$ cat src/rtl/mips_bus_pkg.sv
// Shared types and constants for the mips_cpu_bus Avalon-MM arbiter.
package mips_bus_pkg;

   typedef enum logic [1:0] {
      IDLE  = 2'd0,
      ISSUE = 2'd1,
      DONE  = 2'd2
   } arb_state_t;

   localparam logic PORT_IFETCH = 1'b0;
   localparam logic PORT_DATA   = 1'b1;

endpackage

$ cat src/rtl/mips_bus_arbiter_if.sv
// Requester-side and Avalon-side signals of the bus arbiter.
// master: the arbiter's view; slave: the view of the CPU/memory environment.
interface mips_bus_arbiter_if #(
   parameter int ADDR_W = 32,
   parameter int DATA_W = 32,
   parameter int BE_W   = DATA_W / 8
);
   // Requester side
   logic [1:0]        req;
   logic [1:0]        we;
   logic [ADDR_W-1:0] addr0;
   logic [ADDR_W-1:0] addr1;
   logic [DATA_W-1:0] wdata1;
   logic [BE_W-1:0]   be0;
   logic [BE_W-1:0]   be1;
   logic [1:0]        ack;
   logic [DATA_W-1:0] rdata;
   logic              grant;
   logic              busy;
   // Avalon-MM side
   logic [ADDR_W-1:0] address;
   logic              read;
   logic              write;
   logic [DATA_W-1:0] writedata;
   logic [BE_W-1:0]   byteenable;
   logic              waitrequest;
   logic [DATA_W-1:0] readdata;

   modport master (
      input  req, we, addr0, addr1, wdata1, be0, be1,
      output ack, rdata, grant, busy,
      output address, read, write, writedata, byteenable,
      input  waitrequest, readdata
   );

   modport slave (
      output req, we, addr0, addr1, wdata1, be0, be1,
      input  ack, rdata, grant, busy,
      input  address, read, write, writedata, byteenable,
      output waitrequest, readdata
   );
endinterface

$ cat src/rtl/arb_grant_select.sv
// Combinational winner selection for the two requesters.
// ARB_ROUND_ROBIN_EN: on a tie, the port not granted last wins; otherwise port 1 has priority.
module arb_grant_select
   import mips_bus_pkg::*;
(
   input  logic [1:0] req,
`ifdef ARB_ROUND_ROBIN_EN
   input  logic       last_grant,
`endif
   output logic       winner
);

   // Pick the winning port index; a single request always wins
   always_comb begin
      winner = PORT_IFETCH;
      if (req == 2'b11) begin
`ifdef ARB_ROUND_ROBIN_EN
         winner = ~last_grant;
`else
         winner = PORT_DATA;
`endif
      end else if (req[1]) begin
         winner = PORT_DATA;
      end
   end

endmodule

$ cat src/rtl/mips_bus_arbiter.sv
// Two-port (ifetch / data) arbiter in front of the mips_cpu_bus Avalon-MM master.
// All bus outputs are registered and held while waitrequest is high.
// Optional macro ARB_ROUND_ROBIN_EN selects round-robin tie-breaking.
module mips_bus_arbiter
   import mips_bus_pkg::*;
(
   input logic               clk,
   input logic               reset,
   mips_bus_arbiter_if.master bus
);

   arb_state_t state_q, state_d;
   logic       winner;

   arb_grant_select u_grant_select (
      .req        (bus.req),
`ifdef ARB_ROUND_ROBIN_EN
      .last_grant (bus.grant),
`endif
      .winner     (winner)
   );

   assign bus.busy = (state_q != IDLE);

   // Next-state logic
   always_comb begin
      state_d = state_q;
      unique case (state_q)
         IDLE:    if (|bus.req) state_d = ISSUE;
         ISSUE:   if (!bus.waitrequest) state_d = DONE;
         DONE:    state_d = IDLE;
         default: state_d = IDLE;
      endcase
   end

   // State register
   always_ff @(posedge clk or posedge reset) begin
      if (reset) state_q <= IDLE;
      else       state_q <= state_d;
   end

   // Registered bus outputs, grant, ack pulse and captured read data
   always_ff @(posedge clk or posedge reset) begin
      if (reset) begin
         bus.address    <= '0;
         bus.writedata  <= '0;
         bus.byteenable <= '0;
         bus.read       <= 1'b0;
         bus.write      <= 1'b0;
         bus.rdata      <= '0;
         bus.ack        <= '0;
         bus.grant      <= PORT_IFETCH;
      end else begin
         bus.ack <= '0;
         case (state_q)
            IDLE: begin
               if (|bus.req) begin
                  bus.grant <= winner;
                  if (winner == PORT_DATA) begin
                     bus.address    <= bus.addr1;
                     bus.byteenable <= bus.be1;
                     bus.writedata  <= bus.wdata1;
                     bus.write      <= bus.we[1];
                     bus.read       <= ~bus.we[1];
                  end else begin
                     // Instruction fetch is read-only: we[0] is ignored
                     bus.address    <= bus.addr0;
                     bus.byteenable <= bus.be0;
                     bus.writedata  <= '0;
                     bus.write      <= 1'b0;
                     bus.read       <= 1'b1;
                  end
               end
            end
            ISSUE: begin
               if (!bus.waitrequest) begin
                  if (bus.read) bus.rdata <= bus.readdata;
                  bus.ack[bus.grant] <= 1'b1;
                  bus.read           <= 1'b0;
                  bus.write          <= 1'b0;
               end
            end
            default: ;
         endcase
      end
   end

endmodule

$ cat src/flat_wrapper.sv
// flat-port wrapper written by rule: the top's interface ports become plain ports
module mips_bus_arbiter_flat import mips_bus_pkg::*;
  (clk, reset, bus_req, bus_we, bus_addr0, bus_addr1, bus_wdata1, bus_be0, bus_be1, bus_ack, bus_rdata, bus_grant, bus_busy, bus_address, bus_read, bus_write, bus_writedata, bus_byteenable, bus_waitrequest, bus_readdata);
  mips_bus_arbiter_if bus_i ();
  input logic clk;
  input logic reset;
  input wire logic [$bits(bus_i.req)-1:0] bus_req;
  input wire logic [$bits(bus_i.we)-1:0] bus_we;
  input wire logic [$bits(bus_i.addr0)-1:0] bus_addr0;
  input wire logic [$bits(bus_i.addr1)-1:0] bus_addr1;
  input wire logic [$bits(bus_i.wdata1)-1:0] bus_wdata1;
  input wire logic [$bits(bus_i.be0)-1:0] bus_be0;
  input wire logic [$bits(bus_i.be1)-1:0] bus_be1;
  output wire logic [$bits(bus_i.ack)-1:0] bus_ack;
  output wire logic [$bits(bus_i.rdata)-1:0] bus_rdata;
  output wire logic [$bits(bus_i.grant)-1:0] bus_grant;
  output wire logic [$bits(bus_i.busy)-1:0] bus_busy;
  output wire logic [$bits(bus_i.address)-1:0] bus_address;
  output wire logic [$bits(bus_i.read)-1:0] bus_read;
  output wire logic [$bits(bus_i.write)-1:0] bus_write;
  output wire logic [$bits(bus_i.writedata)-1:0] bus_writedata;
  output wire logic [$bits(bus_i.byteenable)-1:0] bus_byteenable;
  input wire logic [$bits(bus_i.waitrequest)-1:0] bus_waitrequest;
  input wire logic [$bits(bus_i.readdata)-1:0] bus_readdata;
  assign bus_i.req = bus_req;
  assign bus_i.we = bus_we;
  assign bus_i.addr0 = bus_addr0;
  assign bus_i.addr1 = bus_addr1;
  assign bus_i.wdata1 = bus_wdata1;
  assign bus_i.be0 = bus_be0;
  assign bus_i.be1 = bus_be1;
  assign bus_ack = bus_i.ack;
  assign bus_rdata = bus_i.rdata;
  assign bus_grant = bus_i.grant;
  assign bus_busy = bus_i.busy;
  assign bus_address = bus_i.address;
  assign bus_read = bus_i.read;
  assign bus_write = bus_i.write;
  assign bus_writedata = bus_i.writedata;
  assign bus_byteenable = bus_i.byteenable;
  assign bus_i.waitrequest = bus_waitrequest;
  assign bus_i.readdata = bus_readdata;
  mips_bus_arbiter u_core (.clk(clk), .reset(reset), .bus(bus_i));
endmodule
$ cat config.mk
export PLATFORM = ihp-sg13g2
export DESIGN_NAME = mips_bus_arbiter_flat
export DESIGN_NICKNAME = d
export VERILOG_FILES = /design/src/rtl/mips_bus_pkg.sv /design/src/rtl/mips_bus_arbiter_if.sv /design/src/rtl/arb_grant_select.sv /design/src/rtl/mips_bus_arbiter.sv /design/src/flat_wrapper.sv
export SDC_FILE = /design/constraint.sdc
export NUM_CORES = 1
export LEC_CHECK = 0
export BUFFER_PORTS_ARGS = -buffer_cell sg13g2_buf_2
export CAP_MARGIN = 25
export CORE_ASPECT_RATIO = 0.5
export CORE_UTILIZATION = 46
export CTS_CLUSTER_DIAMETER = 150
export CTS_CLUSTER_SIZE = 4
export DETAILED_ROUTE_END_ITERATION = 10
export PLACE_DENSITY = 0.8
export SLEW_MARGIN = 20
export SYNTH_ARGS = -nofsm -noshare
export SYNTH_HDL_FRONTEND = slang
export SYNTH_SLANG_ARGS = --single-unit
$ cat constraint.sdc
create_clock -name clk -period 4.4 [get_ports clk]
set_input_delay 0.88 -clock clk [delete_from_list [all_inputs] [get_ports clk]]
set_output_delay 0.88 -clock clk [all_outputs]
set_load 0.01 [all_outputs]
After elaboration in Yosys (flattened, before gate mapping)
Index checks and enable logic that the tools add are counted.
{ "classes": {"eq_ne": 4, "reduce_logical": 9, "muxes": 19, "bitwise_logic": 2, "magnitude_cmp": 2} }
{ "op_table": {"columns": ["operator", "n"], "rows": [
  ["32-bit 2-to-1 mux", 2],
  ["1-bit 2-to-1 mux", 8],
  ["2-bit 2-to-1 mux", 4],
  ["3-bit AND reduction", 2],
  ["4-bit 2-to-1 mux", 1],
  ["1-bit case mux with 2 select lines", 2],
  ["2-bit case mux with 2 select lines", 1],
  ["2-bit AND reduction", 2],
  ["2-bit nonzero test", 2],
  ["2-bit by 1-bit equality test with 1-bit output, second input constant", 1],
  ["2-bit equality test, second input constant", 1],
  ["2-bit zero test", 1],
  ["1-bit by 2-bit less-than comparator with 1-bit output, second input constant", 1],
  ["2-bit by 1-bit != test with 1-bit output, second input constant", 1],
  ["2-bit != test, second input constant", 1],
  ["1-bit inverter", 2],
  ["2-bit OR reduction", 1],
  ["1-bit demux with 1-bit select", 1],
  ["1-bit >= comparator, second input constant", 1],
  ["1-bit logical AND", 1]
]} }
{ "word_totals": {"wordCells": 45, "register_bits": 107, "output_inout_bits": 106} }

Depth between registers and ports, before layout
Gate-level depths: netlist (run 1).
{ "depth": {"ltp_word": 6, "mapped_depth": 7} }

By module
From an unflattened synthesis (run 1), not the netlist that was laid out.
{ "unflattened": {"cells_unflattened": 316, "area_unflattened_um2": 8540.4} }
{ "by_module_without_submodules": {"columns": ["module", "area_per_inst_um2", "cells_per_inst", "instances"], "rows": [
  ["mips_bus_arbiter", 8533.1, 315, 1],
  ["arb_grant_select", 7.3, 1, 1]
]} }

Least setup slack after synthesis (run 1)
OpenSTA, ideal clock, no wires.
{ "synth_path": {"kind": "in2reg", "start": "in bus_req[1]", "end": "reg u_core.bus.address[10] (netlist name)", "slack_ns": 2.801, "required_time_ns": 4.278, "path_stages": 4, "n_path_buf": 2, "arrival_time_ns": 1.478, "path_cell_list": "buf_4 > buf_1 > mux2_1 > mux2_1"} }
{ "synth_between": {"elab_chain_len": 3, "word_cells_on_any_way": 6, "classes_between": "1 x eq/ne; 3 x mux; 2 x reduce/logical"} }
{ "synth_lines": {"columns": ["element", "line_no", "text"], "rows": [
  ["start, declared", "flat_wrapper.sv:7", "input wire logic [$bits(bus_i.req)-1:0] bus_req;"],
  ["2-bit equality test or 1-bit 2-to-1 mux (tied branches)", "arb_grant_select.sv:16, arb_grant_select.sv:22", null],
  ["1-bit 2-to-1 mux", "arb_grant_select.sv:16", "if (req == 2'b11) begin"],
  ["32-bit 2-to-1 mux", "mips_bus_arbiter.sv:59", "if (winner == PORT_DATA) begin"]
]} }
Several ways; a longest one is shown, not always the timed one.
A chain may end at the register's enable or synchronous reset.

Worst setup path in the final report (run 1)
{ "layout_path": {"start": "in bus_req[1]", "end": "reg u_core.bus.address[10] (netlist name)"} }
{ "layout_between": {"elab_chain_len": 3, "word_cells_on_any_way": 6, "classes_between": "1 x eq/ne; 3 x mux; 2 x reduce/logical"} }
{ "layout_lines": {"columns": ["element", "line_no"], "rows": [
  ["2-bit equality test or 1-bit 2-to-1 mux (tied branches)", "arb_grant_select.sv:16, arb_grant_select.sv:22"],
  ["1-bit 2-to-1 mux", "arb_grant_select.sv:16"],
  ["32-bit 2-to-1 mux", "mips_bus_arbiter.sv:59"]
]} }
Several ways; a longest one is shown, not always the timed one.

==> results of run 1 <==
-- path summary, 6_finish.rpt --
kind                            slack (ns)                                    to                                 start
worst max-delay path                  2.41    u_core.bus.address[10]$_DFFE_PP0P_                            bus_req[1]
worst min-delay path                  0.30  u_core.bus.writedata[15]$_DFFE_PP0P_  u_core.bus.writedata[15]$_DFFE_PP0P_
worst max register to register        2.89    u_core.bus.address[22]$_DFFE_PP0P_         u_core.state_q[0]$_DFFE_PP0P_
worst min register to register        0.30  u_core.bus.writedata[15]$_DFFE_PP0P_  u_core.bus.writedata[15]$_DFFE_PP0P_
max in group asynchronous             2.58     u_core.bus.address[8]$_DFFE_PP0P_                                 reset
min in group asynchronous             0.87      u_core.bus.rdata[13]$_DFFE_PP0P_                                 reset
-- power by group through the flow --
stage / registers [mW] / clock network [mW] / logic (mW)
2_1_floorplan: 2.17 / 0 / 0.538
3_3_place_gp: 2.08 / 0 / 1.07
3_5_place_dp: 2.10 / 0 / 1.08
4_1_cts: 2.09 / 0.834 / 1.09
5_1_grt: 2.13 / 0.866 / 1.16
6_report: 2.09 / 0.822 / 1.07
-- metrics by stage --
stage	util, %	area (sq um)
2_1_floorplan	-	8424
3_3_place_gp	61.54	10670
3_5_place_dp	61.54	10670
4_1_cts	66.02	11440
5_1_grt	66.02	11440
6_report	66.02	11440
-- sequential cells by signal (all words and copies together), names as in the netlist --
signal,flops
u_core.bus.address,32
u_core.bus.rdata,32
u_core.bus.writedata,32
u_core.bus.byteenable,4
u_core.bus.ack,2
u_core.state_q,2
u_core.bus.grant,1
u_core.bus.read,1
u_core.bus.write,1
-- placed cells by master (no fill, tap or decap) --
cell type	Yosys	layout
sg13g2_nor2_2	2	2
sg13g2_buf_16	0	16
sg13g2_nor3_2	1	1
sg13g2_nand2b_2	1	1
sg13g2_buf_8	10	1
sg13g2_nand3_1	33	33
sg13g2_a21o_1	1	1
sg13g2_and2_1	2	2
sg13g2_nor2_1	2	2
sg13g2_nand2_1	1	1
sg13g2_mux2_2	2	2
sg13g2_o21ai_1	36	36
sg13g2_mux2_1	102	102
sg13g2_buf_2	2	247
sg13g2_inv_1	35	40
sg13g2_dfrbpq_1	107	107
sg13g2_buf_1	9	46
sg13g2_a22oi_1	1	1
sg13g2_nand2b_1	1	1
sg13g2_nor3_1	1	1
sg13g2_inv_2	1	1
-- critical path: cells and delay by family --
kind	cells	cell delay, ns
buffers and inverters	5	0.94
multiplexers	2	0.34
-- area by class of cell --
type,instances,area (sq um)
Clock buffer,17,749.3
Clock inverter,5,27.22
Fill cell,794,5890
Inverter,36,197.8
Multi-Input combinational cell,186,2651
Sequential cell,107,5242
Timing Repair Buffer,293,2575
-- logic make-up after synthesis --
group           Yosys count
flops                   107
mux                     104
buf+inv                  58
simple gates             44
compound gates           38
-- metal layers --
metal	track usage [%]	share of wire, %
Metal4	0	1.6
Metal3	11.32	36
Metal2	24.35	63
Metal5	0	0
==> results.md, run 1 <==
* Metal2 routed wirelength after detailed routing at 12.25 mm
* Max Clock Freq at ~0.50 GHz
* Leakage power of the design at between 400 and 500 nW
* Count of endpoints failing setup in the final report at 0
* Number of port buffers at around 250
* Final wirelength at 19.48 mm
* Setup Crit Path Kind: input pin to flip-flop
* Die extent in x at ~230 microns
* Standard cell core area at around 0.017 sq mm
* Gp weighted congestion at about 0.57
* Hold crit path type: flip-flop to flip-flop
* Top post-synthesis cells by area: sg13g2_dfrbpq_1 62%, sg13g2_mux2_1 22%, sg13g2_o21ai_1 3.9%
* Sequential cell area fraction in the yosys report at 62.22%
* Largest family of logic cells by synthesized area: multiplexers
* Time the final worst path needs with I/O delays and setup at between 1.5 and 2 ns
* Initial antenna violation count at 0
* Grt ovf at 0
* Worst-skew pair later-pin latency at ~0.29 ns
* Distinct cell type count after synthesis at 21
* Critical Path RT at 4.57 ns
* Sw frac at between 20% and 30%
* Total clock sinks at ~110
* Quantity of gates resized following cts at 0
* Critical path endpoint category: flip-flop
* Endpoints failing hold at 0
* Combinational cell fraction of total power at 26.9%
* Number of nets in the final layout at 784
* Unrepaired setup endpoints after global routing: false
* Setup tns final at 0 ns
* Number of warnings reported in the yosys synthesis log at 1
* Status: finished with violations
* Number of primary I/O pins at 249
* Power Dens Cells at ~350 mW/mm^2
* Pre-CTS setup slack at roughly 2.1 ns
* Effective utilization at floorplan at between 40% and 50%
* FP Rows at 24
* Floorplan die height at between 100 and 150 microns
* Crit-path cells: buf_2 > buf_1 > buf_1 > buf_1 > buf_1 > mux2_1 > mux2_1
* Max-cap viol count at 0
* Worst path arrival time at between 2 and 2.5 ns
* Master of the slowest instance on the critical path: sg13g2_buf_1
* Number of non-filler instances in the completed layout at between 600 and 700
* Net switching power of the design at about 0.92 mW
* Wire length on Metal3 at 6.935 mm
* Number of DRC markers in iteration 0 at between 150 and 200
* Clock buffers created by TritonCTS at 17
* Overall power after layout at 3.978 mW
* Internal power component at 3.062 mW
* Global-route wire length before repair at 28.63 mm
* Period utilisation layout at a little under half
* DP Wirelength at 16.04 mm
* Max stage delay on crit path at ~0.26 ns
* Diodes inserted at 0
* Maximum fanout encountered on the critical timing path at 8
* Max clock buf depth at 2
* Violated checks: max-fanout violations
* DRC Markers at 0
* Proportion of power drawn by flip-flops and latches at around 52%
* Ratio of cells with drive above 1 in the final layout at between 40% and 50%
* Cell type contributing the most total cell area after synthesis: sg13g2_dfrbpq_1
* Metal4 wirelength from detailed routing at between 300 and 400 microns
* Hold_ws at between 0.2 and 0.3 ns
* Post-CTS clock slew at the launch and capture registers of the worst setup and hold paths at 0.03 ns
* Compound-gate portion of the synthesized area at approximately 4.2%
* Hold path depth at 2
* Average footprint of a synthesized cell at 24.00 sq um
* Count of TritonRoute iterations in the first routing pass at 4
* Number of cells after detailed placement at 622
* Most prevalent standard cell on the critical path: sg13g2_buf_1
* Total number of H-tree levels at 4
* Mux contribution to synthesized area at approximately 22%
* Actual slew at the worst max-slew pin at 0.2424 ns
* Number of antenna-violating nets in the routed design at 0
* Well Taps at 0
* Post-synth top cells: 107 x sg13g2_dfrbpq_1, 102 x sg13g2_mux2_1, 36 x sg13g2_o21ai_1
* Die Area at 0.02959 sq mm
* Number of register bits inferred by synthesis at between 100 and 150
* Netlist area before placement at 0.008424 sq mm
* Average routed wire per standard cell at between 30 and 40 microns
* Xor and xnor fraction of the mapped netlist area at 0%
* Vias in the first global route at 3884
* Count of pins over their slew limit at 0
* Syn Nets at approximately 490
* CTS tree: done
* Peak ir drop on the vdd network at ~2500 uV
* Post-route clock skew at 0.002672 ns
* Cells on worst reg2reg path at 7
* Clk Tree Root Cell: sg13g2_buf_8
* Clk network pwr share at ~21%
* Synth Instances at around 350
* Total number of vias at between 3000 and 4000
* Post-CTS Hold Buffers at 0
* Worst slew margin at between 90% and 100%
* DR vias/cell at ~5.5
* Count leader, synth: sg13g2_dfrbpq_1
* CP Launch Type: input pin
* Post-CTS Setup Bufs at 0
* Fin worst setup slack at about 2.4 ns
* Top flip-flop cell by instance count after synthesis: sg13g2_dfrbpq_1
* Global Route Usage Sum at about 8.5%
* Pins over their fanout limit at 1
* Share of the synthesized area in the top cell type at between 60 and 70%
* Layout overhead on the synthesized area at 35.82%
* Simple-gate share of the synthesized area at under 10%
* Largest net degree at the start of global routing at 17
(Power assumes the default switching activity.)
==> inputs of run 2 (changes only) <==
==> constraint.sdc (replaced) <==
create_clock -name clk -period 2.1 [get_ports clk]
set_input_delay 0.42 -clock clk [delete_from_list [all_inputs] [get_ports clk]]
set_output_delay 0.42 -clock clk [all_outputs]
set_load 0.01 [all_outputs]
==> results.md, run 2 (synthesis gave the netlist of run 1 again) <==
* Quantity of gates resized following cts at 0 (unchanged)
* Post-CTS Setup Bufs at 0 (unchanged)
* Layout overhead on the synthesized area at 36.51%
* Pins over their fanout limit at 1 (unchanged)
* Die extent in x at 226.4 microns (unchanged)
* Number of antenna-violating nets in the routed design at 0 (unchanged)
* Time the final worst path needs with I/O delays and setup at 1.362 ns
* Master of the slowest instance on the critical path: sg13g2_dfrbpq_1
* Grt ovf at 0 (unchanged)
* Peak ir drop on the vdd network at 6125 uV (+150%)
* Buffers and inverters on the worst path at 4 (-1)
* Crit-path cells: nor2_2 > inv_2 > nor2_2 > buf_4 > buf_1 > buf_1 > o21ai_1
* Global-route wire length before repair at 29.20 mm (+2.0%)
* Status: finished with violations
* Hold crit path type: flip-flop to flip-flop
* Final design utilization at 66.35% (+0.33 points)
* Unrepaired setup endpoints after global routing: false
* Clock buffers created by TritonCTS at 17 (unchanged)
* Post-CTS clock slew at the launch and capture registers of the worst setup and hold paths at 0.03 ns (about the same)
* Max stage delay on crit path at 0.19 ns (-0.07 ns)
* CTS tree: done
* Largest net degree at the start of global routing at 17 (unchanged)
* DR vias/cell at 5.482 (-0.88%)
* Power Dens Cells at 726.5 mW/mm^2 (+110%)
* Floorplan die height at 130.7 microns (unchanged)
* Vias in the first global route at 3900 (+0.41%)
* Max-cap viol count at 0 (unchanged)
* Setup Crit Path Kind: flip-flop to flip-flop
* Post-route clock skew at 0.004682 ns (+0.002009 ns)
* Max Clock Freq at between 0.7 and 0.8 GHz
* Count of TritonRoute iterations in the first routing pass at 4 (unchanged)
* Gp weighted congestion at 0.5677 (+0.25%)
* Clk Tree Root Cell: sg13g2_buf_8
* FP Rows at 24 (unchanged)
* Worst-skew pair later-pin latency at 0.29 ns (about the same)
* Count of pins over their slew limit at 0 (unchanged)
* Number of cells after detailed placement at 627 (+0.80%)
* Biggest registers after layout: u_core.bus.address x32, u_core.bus.rdata x32, u_core.bus.writedata x32
* Total number of H-tree levels at 4 (unchanged)
* Effective utilization at floorplan at 48.61% (unchanged)
* Count of endpoints failing setup in the final report at 0 (unchanged)
* Number of port buffers at 247 (unchanged)
* Number of DRC markers in iteration 0 at 173 (-11%)
* Number of nets in the final layout at 789 (+0.64%)
* Pre-CTS setup slack at 0.4990 ns (-1.602 ns)
* Critical path endpoint category: flip-flop
* Family with the most delay on the worst path: buffers and inverters
* Initial antenna violation count at 0 (unchanged)
* Average routed wire per standard cell at 30.16 microns (-0.29%)
* Final wirelength at 19.58 mm (+0.49%)
* Endpoints failing hold at 0 (unchanged)
* Total clock sinks at 107 (unchanged)
* Critical Path RT at 2.27 ns (-2.30 ns)
* Standard cell core area at 0.01733 sq mm (unchanged)
* Global Route Usage Sum at 8.662% (+0.11 points)
* Period utilisation layout at between 60% and 70%
* DP Wirelength at 16.35 mm (+1.9%)
* Die Area at 0.02959 sq mm (unchanged)
* Leakage power of the design at 464.3 nW (-0.48%)
* Fin worst setup slack at 0.7377 ns (-1.676 ns)
* DRC Markers at 0 (unchanged)
* Most frequent standard cell in the layout excluding fill and tap cells: sg13g2_buf_2
* Number of non-filler instances in the completed layout at 649 (+0.78%)
* CP Launch Type: flip-flop
* Post-CTS Hold Buffers at 0 (unchanged)
* Well Taps at 0 (unchanged)
* Commonest cells after routing, fill and taps aside: 250 x sg13g2_buf_2, 107 x sg13g2_dfrbpq_1, 102 x sg13g2_mux2_1, 46 x sg13g2_buf_1, 39 x sg13g2_inv_1
* Diodes inserted at 0 (unchanged)
* Actual slew at the worst max-slew pin at 0.3158 ns (+0.07336 ns)
* Max clock buf depth at 2 (unchanged)
* Worst slew margin at 87.41% (-2.9 points)
* Worst path arrival time at 1.53 ns (-0.63 ns)
* Number of primary I/O pins at 249 (unchanged)
* Violated checks: max-fanout violations
* Ratio of cells with drive above 1 in the final layout at 42.68% (+0.60 points)
* Total number of vias at 3558 (-0.11%)
* Setup tns final at 0 ns (unchanged)
* Maximum fanout encountered on the critical timing path at 8 (unchanged)
run 2: changes by cell type in the layout (fill, tap and decap cells not counted):
cell | before | now
sg13g2_buf_2 | 247 | 250
sg13g2_buf_4 | 0 | 2
sg13g2_inv_1 | 40 | 39
sg13g2_inv_2 | 1 | 2
run 2: where the power goes:
group | internal (mW) | switching [mW]
Sequential | 4.07 | 0.297
Combinational | 1.21 | 1.06
Clock | 1.15 | 0.565
Total | 6.43 | 1.92
run 2: layout make-up:
type	count	area, sq um
clock buffer	17	749.3
fill	777	5831
timing repair buffer	298	2631
inverter	36	199.6
clock inverter	5	27.22
sequential	107	5242
multi-input combinational	186	2651
run 2: layer usage:
metal | vias up | track usage, % | routed length (microns)
Metal3 | 54 | 11.77 | 7112
Metal1 | 1887 | - | -
Metal2 | 1617 | 24.07 | 12060
Metal5 | - | 0 | 0
Metal4 | 0 | 0.2223 | 404
run 2: worst paths after layout:
kind / startpoint / endpoint / slack (ns) / cells past startpoint
hold / removal: u_core.bus.grant$_DFFE_PP0P_ / u_core.bus.ack[0]$_DFF_PP0_ / 0.29 / 1
max in group asynchronous: reset / u_core.bus.rdata[26]$_DFFE_PP0P_ / 1.19 / 4
setup / recovery: u_core.state_q[0]$_DFFE_PP0P_ / u_core.bus.writedata[11]$_DFFE_PP0P_ / 0.74 / 7
setup reg to reg: u_core.state_q[0]$_DFFE_PP0P_ / u_core.bus.writedata[11]$_DFFE_PP0P_ / 0.74 / 7
min in group asynchronous: reset / u_core.bus.rdata[14]$_DFFE_PP0P_ / 0.38 / 2
hold reg to reg: u_core.bus.grant$_DFFE_PP0P_ / u_core.bus.ack[0]$_DFF_PP0_ / 0.29 / 1
run 2: worst register-to-register path, stage delays in order, from the launching register on:
cell and delay [ns]:
sg13g2_dfrbpq_1 0.19, sg13g2_nor2_2 0.16, sg13g2_inv_2 0.09, sg13g2_nor2_2 0.19
sg13g2_buf_4 0.19, sg13g2_buf_1 0.14, sg13g2_buf_1 0.19, sg13g2_o21ai_1 0.09
run 2: stage by stage:
stage,total power [mW],area (sq um),hold WS [ns]
6_report,8.355,11500,0.2896
5_1_grt,8.730,11500,0.2764
4_1_cts,8.433,11500,0.2738
3_5_place_dp,6.700,10720,0.2829
3_3_place_gp,6.623,10720,0.2842
2_1_floorplan,5.671,8426,0.2870
==> inputs of run 3 (changes only) <==
--- a/config.mk
+++ b/config.mk
@@ -8,11 +8,11 @@
 export BUFFER_PORTS_ARGS = -buffer_cell sg13g2_buf_2
 export CAP_MARGIN = 25
 export CORE_ASPECT_RATIO = 0.5
-export CORE_UTILIZATION = 46
+export CORE_UTILIZATION = 43
 export CTS_CLUSTER_DIAMETER = 150
 export CTS_CLUSTER_SIZE = 4
 export DETAILED_ROUTE_END_ITERATION = 10
-export PLACE_DENSITY = 0.8
+export PLACE_DENSITY = 0.78
 export SLEW_MARGIN = 20
 export SYNTH_ARGS = -nofsm -noshare
 export SYNTH_HDL_FRONTEND = slang
==> constraint.sdc (replaced) <==
create_clock -name clk -period 1.1 [get_ports clk]
set_input_delay 0.22 -clock clk [delete_from_list [all_inputs] [get_ports clk]]
set_output_delay 0.22 -clock clk [all_outputs]
set_load 0.01 [all_outputs]
==> results.md, run 3 (synthesis gave the netlist of run 1 again) <==
* Status: finished with violations
* Violated checks: max-fanout violations
* Total number of H-tree levels at 4 (unchanged)
* Global-route wire length before repair at 28.62 mm (-2.0%)
* Actual slew at the worst max-slew pin at 0.2195 ns (-0.09632 ns)
* Biggest registers after layout: u_core.bus.address x32, u_core.bus.rdata x32, u_core.bus.writedata x32
* Wire length on Metal3 at 6.794 mm (-4.5%)
* Total number of vias at 3599 (+1.2%)
* Count of endpoints failing setup in the final report at 0 (unchanged)
* Commonest cells after routing, fill and taps aside: 258 x sg13g2_buf_2, 107 x sg13g2_dfrbpq_1, 102 x sg13g2_mux2_1, 39 x sg13g2_inv_1, 36 x sg13g2_o21ai_1
* Time the final worst path needs with I/O delays and setup at 1.030 ns (-0.3319 ns)
* Unrepaired setup endpoints after global routing: false
* Average routed wire per standard cell at 30.12 microns (-0.14%)
* Hold crit path type: input pin to flip-flop
* Most frequent standard cell in the layout excluding fill and tap cells: sg13g2_buf_2
* Number of nets in the final layout at 792 (+0.38%)
* Effective utilization at floorplan at 45.19% (-3.4 points)
* Leakage power of the design at 534.2 nW (+15%)
* Reg-to-reg endpoint: u_core.bus.writedata[11]$_DFFE_PP0P_
* Period utilisation layout at 93.67% (+29 points)
* Standard cell core area at 0.01864 sq mm (+7.6%)
* Die Area at 0.03121 sq mm (+5.5%)
* Final wirelength at 19.64 mm (+0.32%)
* Worst setup path endpoint: u_core.bus.writedata[11]$_DFFE_PP0P_
* Count of pins over their slew limit at 0 (unchanged)
* Worst slew margin at 91.25% (+3.8 points)
* Diodes inserted at 0 (unchanged)
* Placed standard-cell area at 0.01096 sq mm (+2.2%)
* Count of TritonRoute iterations in the first routing pass at 4 (unchanged)
* Vias in the first global route at 3881 (-0.49%)
* Total clock sinks at 107 (unchanged)
* CTS tree: done
* Final design utilization at 63.10% (-3.2 points)
* Number of primary I/O pins at 249 (unchanged)
* Setup tns final at 0 ns (unchanged)
* Endpoints failing hold at 0 (unchanged)
* Clk Tree Root Cell: sg13g2_buf_8
* Peak ir drop on the vdd network at 17450 uV (+180%)
* Metal4 wirelength from detailed routing at 160 microns (-60%)
* Maximum fanout encountered on the critical timing path at 8 (unchanged)
* Grt ovf at 0 (unchanged)
* Initial antenna violation count at 0 (unchanged)
* Metal2 routed wirelength after detailed routing at 12.68 mm (+5.2%)
* Layout filler cell count at 887 (+14%)
* Critical path endpoint category: flip-flop
* FP Rows at 25 (+4.2%)
* Post-route clock skew at 0.003316 ns (-0.001366 ns)
* Ratio of cells with drive above 1 in the final layout at 46.17% (+3.5 points)
* Launching element of the worst setup path: u_core.state_q[0]$_DFFE_PP0P_
* Max-cap viol count at 0 (unchanged)
* Worst R2R Start: u_core.state_q[0]$_DFFE_PP0P_
* Worst-skew pair later-pin latency at 0.29 ns (about the same)
* Number of DRC markers in iteration 0 at 169 (-2.3%)
* Clock buffers created by TritonCTS at 17 (unchanged)
* Cells on worst reg2reg path at 7 (unchanged)
* Minimum setup slack among reg-to-reg paths at 0.07 ns (-0.67 ns)
* CP Launch Type: flip-flop
* Power Dens Cells at 1377 mW/mm^2 (+90%)
* Die extent in x at 232.9 microns (+2.9%)
* Number of port buffers at 247 (unchanged)
* Pins over their fanout limit at 1 (unchanged)
* Max clock buf depth at 2 (unchanged)
* DR vias/cell at 5.520 (+0.69%)
* Max Clock Freq at 0.9705 GHz (+32%)
* Final instance area at 0.01176 sq mm (+2.3%)
* Gp weighted congestion at 0.5419 (-4.5%)
* Post-CTS clock slew at the launch and capture registers of the worst setup and hold paths at 0.03 ns (about the same)
* Floorplan die height at 134.0 microns (+2.5%)
* Layout overhead on the synthesized area at 39.65%
* Global Route Usage Sum at 8.105% (-0.56 points)
* Number of antenna-violating nets in the routed design at 0 (unchanged)
* DP Wirelength at 16.52 mm (+1.0%)
* Well Taps at 0 (unchanged)
* DRC Markers at 0 (unchanged)
* Setup Crit Path Kind: flip-flop to flip-flop
* Largest net degree at the start of global routing at 17 (unchanged)
* Worst path arrival time at 1.20 ns (-0.33 ns)
* Post-CTS Hold Buffers at 0 (unchanged)
* Critical Path RT at 1.27 ns (-1.00 ns)
## run 3: changes by cell type in the layout (fill, tap and decap cells not counted)
cell	delta
sg13g2_buf_1	-21
sg13g2_inv_2	-1
sg13g2_buf_2	+8
sg13g2_buf_8	+12
sg13g2_inv_4	+1
sg13g2_buf_4	+4
## run 3: per-stage QoR
stage | cells | setup slack, ns | hold WS [ns] | power (mW)
final | 652 | 0.06962 | 0.08017 | 16.20
after global placement | 629 | 0.08339 | 0.2872 | 12.88
after floorplan | 351 | 0.1522 | 0.2787 | 10.82
after CTS | 651 | 0.04478 | 0.06884 | 16.31
after global routing | 652 | 0.002237 | 0.06125 | 16.92
after detailed placement | 629 | 0.02167 | 0.2849 | 13.00
## run 3: worst min path at each step
stage / start / end / slack [ns] / cells past startpoint
6_report: bus_we[1] / u_core.bus.read$_DFFE_PP0P_ / 0.08 / 2
5_1_grt: bus_we[1] / u_core.bus.read$_DFFE_PP0P_ / 0.06 / 2
3_5_place_dp: u_core.bus.grant$_DFFE_PP0P_ / u_core.bus.ack[0]$_DFF_PP0_ / 0.28 / 1
3_3_place_gp: u_core.bus.writedata[1]$_DFFE_PP0P_ / u_core.bus.writedata[1]$_DFFE_PP0P_ / 0.29 / 2
2_1_floorplan: bus_waitrequest / u_core.bus.ack[0]$_DFF_PP0_ / 0.28 / 1
4_1_cts: bus_we[1] / u_core.bus.read$_DFFE_PP0P_ / 0.07 / 2
## run 3: power breakdown
group | internal, mW | switching, mW
clock network | 2.19 | 1.08
logic | 2.54 | 2.05
registers | 7.78 | 0.562
## run 3: routing by layer
metal	up-vias	global-route usage [%]	share of wire [%]
Metal3	49	10.47	35
Metal4	0	0	0.81
Metal2	1661	23.65	65
Metal1	1889	-	-
Metal5	-	0	0
## run 3: final cells by class
cell class / instances / area (sq um) / area share (%)
Timing Repair Buffer: 301 / 2892 / 24.58
Clock inverter: 5 / 27.22 / 0.2313
Clock buffer: 17 / 749.3 / 6.370
Sequential cell: 107 / 5242 / 44.56
Multi-Input combinational cell: 186 / 2651 / 22.53
Inverter: 36 / 203.2 / 1.727
## run 3: critical path, stage by stage (launching register included)
cell	delay (ns)
sg13g2_dfrbpq_1	0.19
sg13g2_nor2_2	0.10
sg13g2_inv_2	0.06
sg13g2_nor2_2	0.13
sg13g2_buf_8	0.13
sg13g2_buf_8	0.08
sg13g2_buf_2	0.12
sg13g2_o21ai_1	0.09
## run 3: what timing repair did
action                                  CTS  global route
gates resized for setup                   0             4
endpoints found under the setup margin    0             7
setup buffers                             0             1
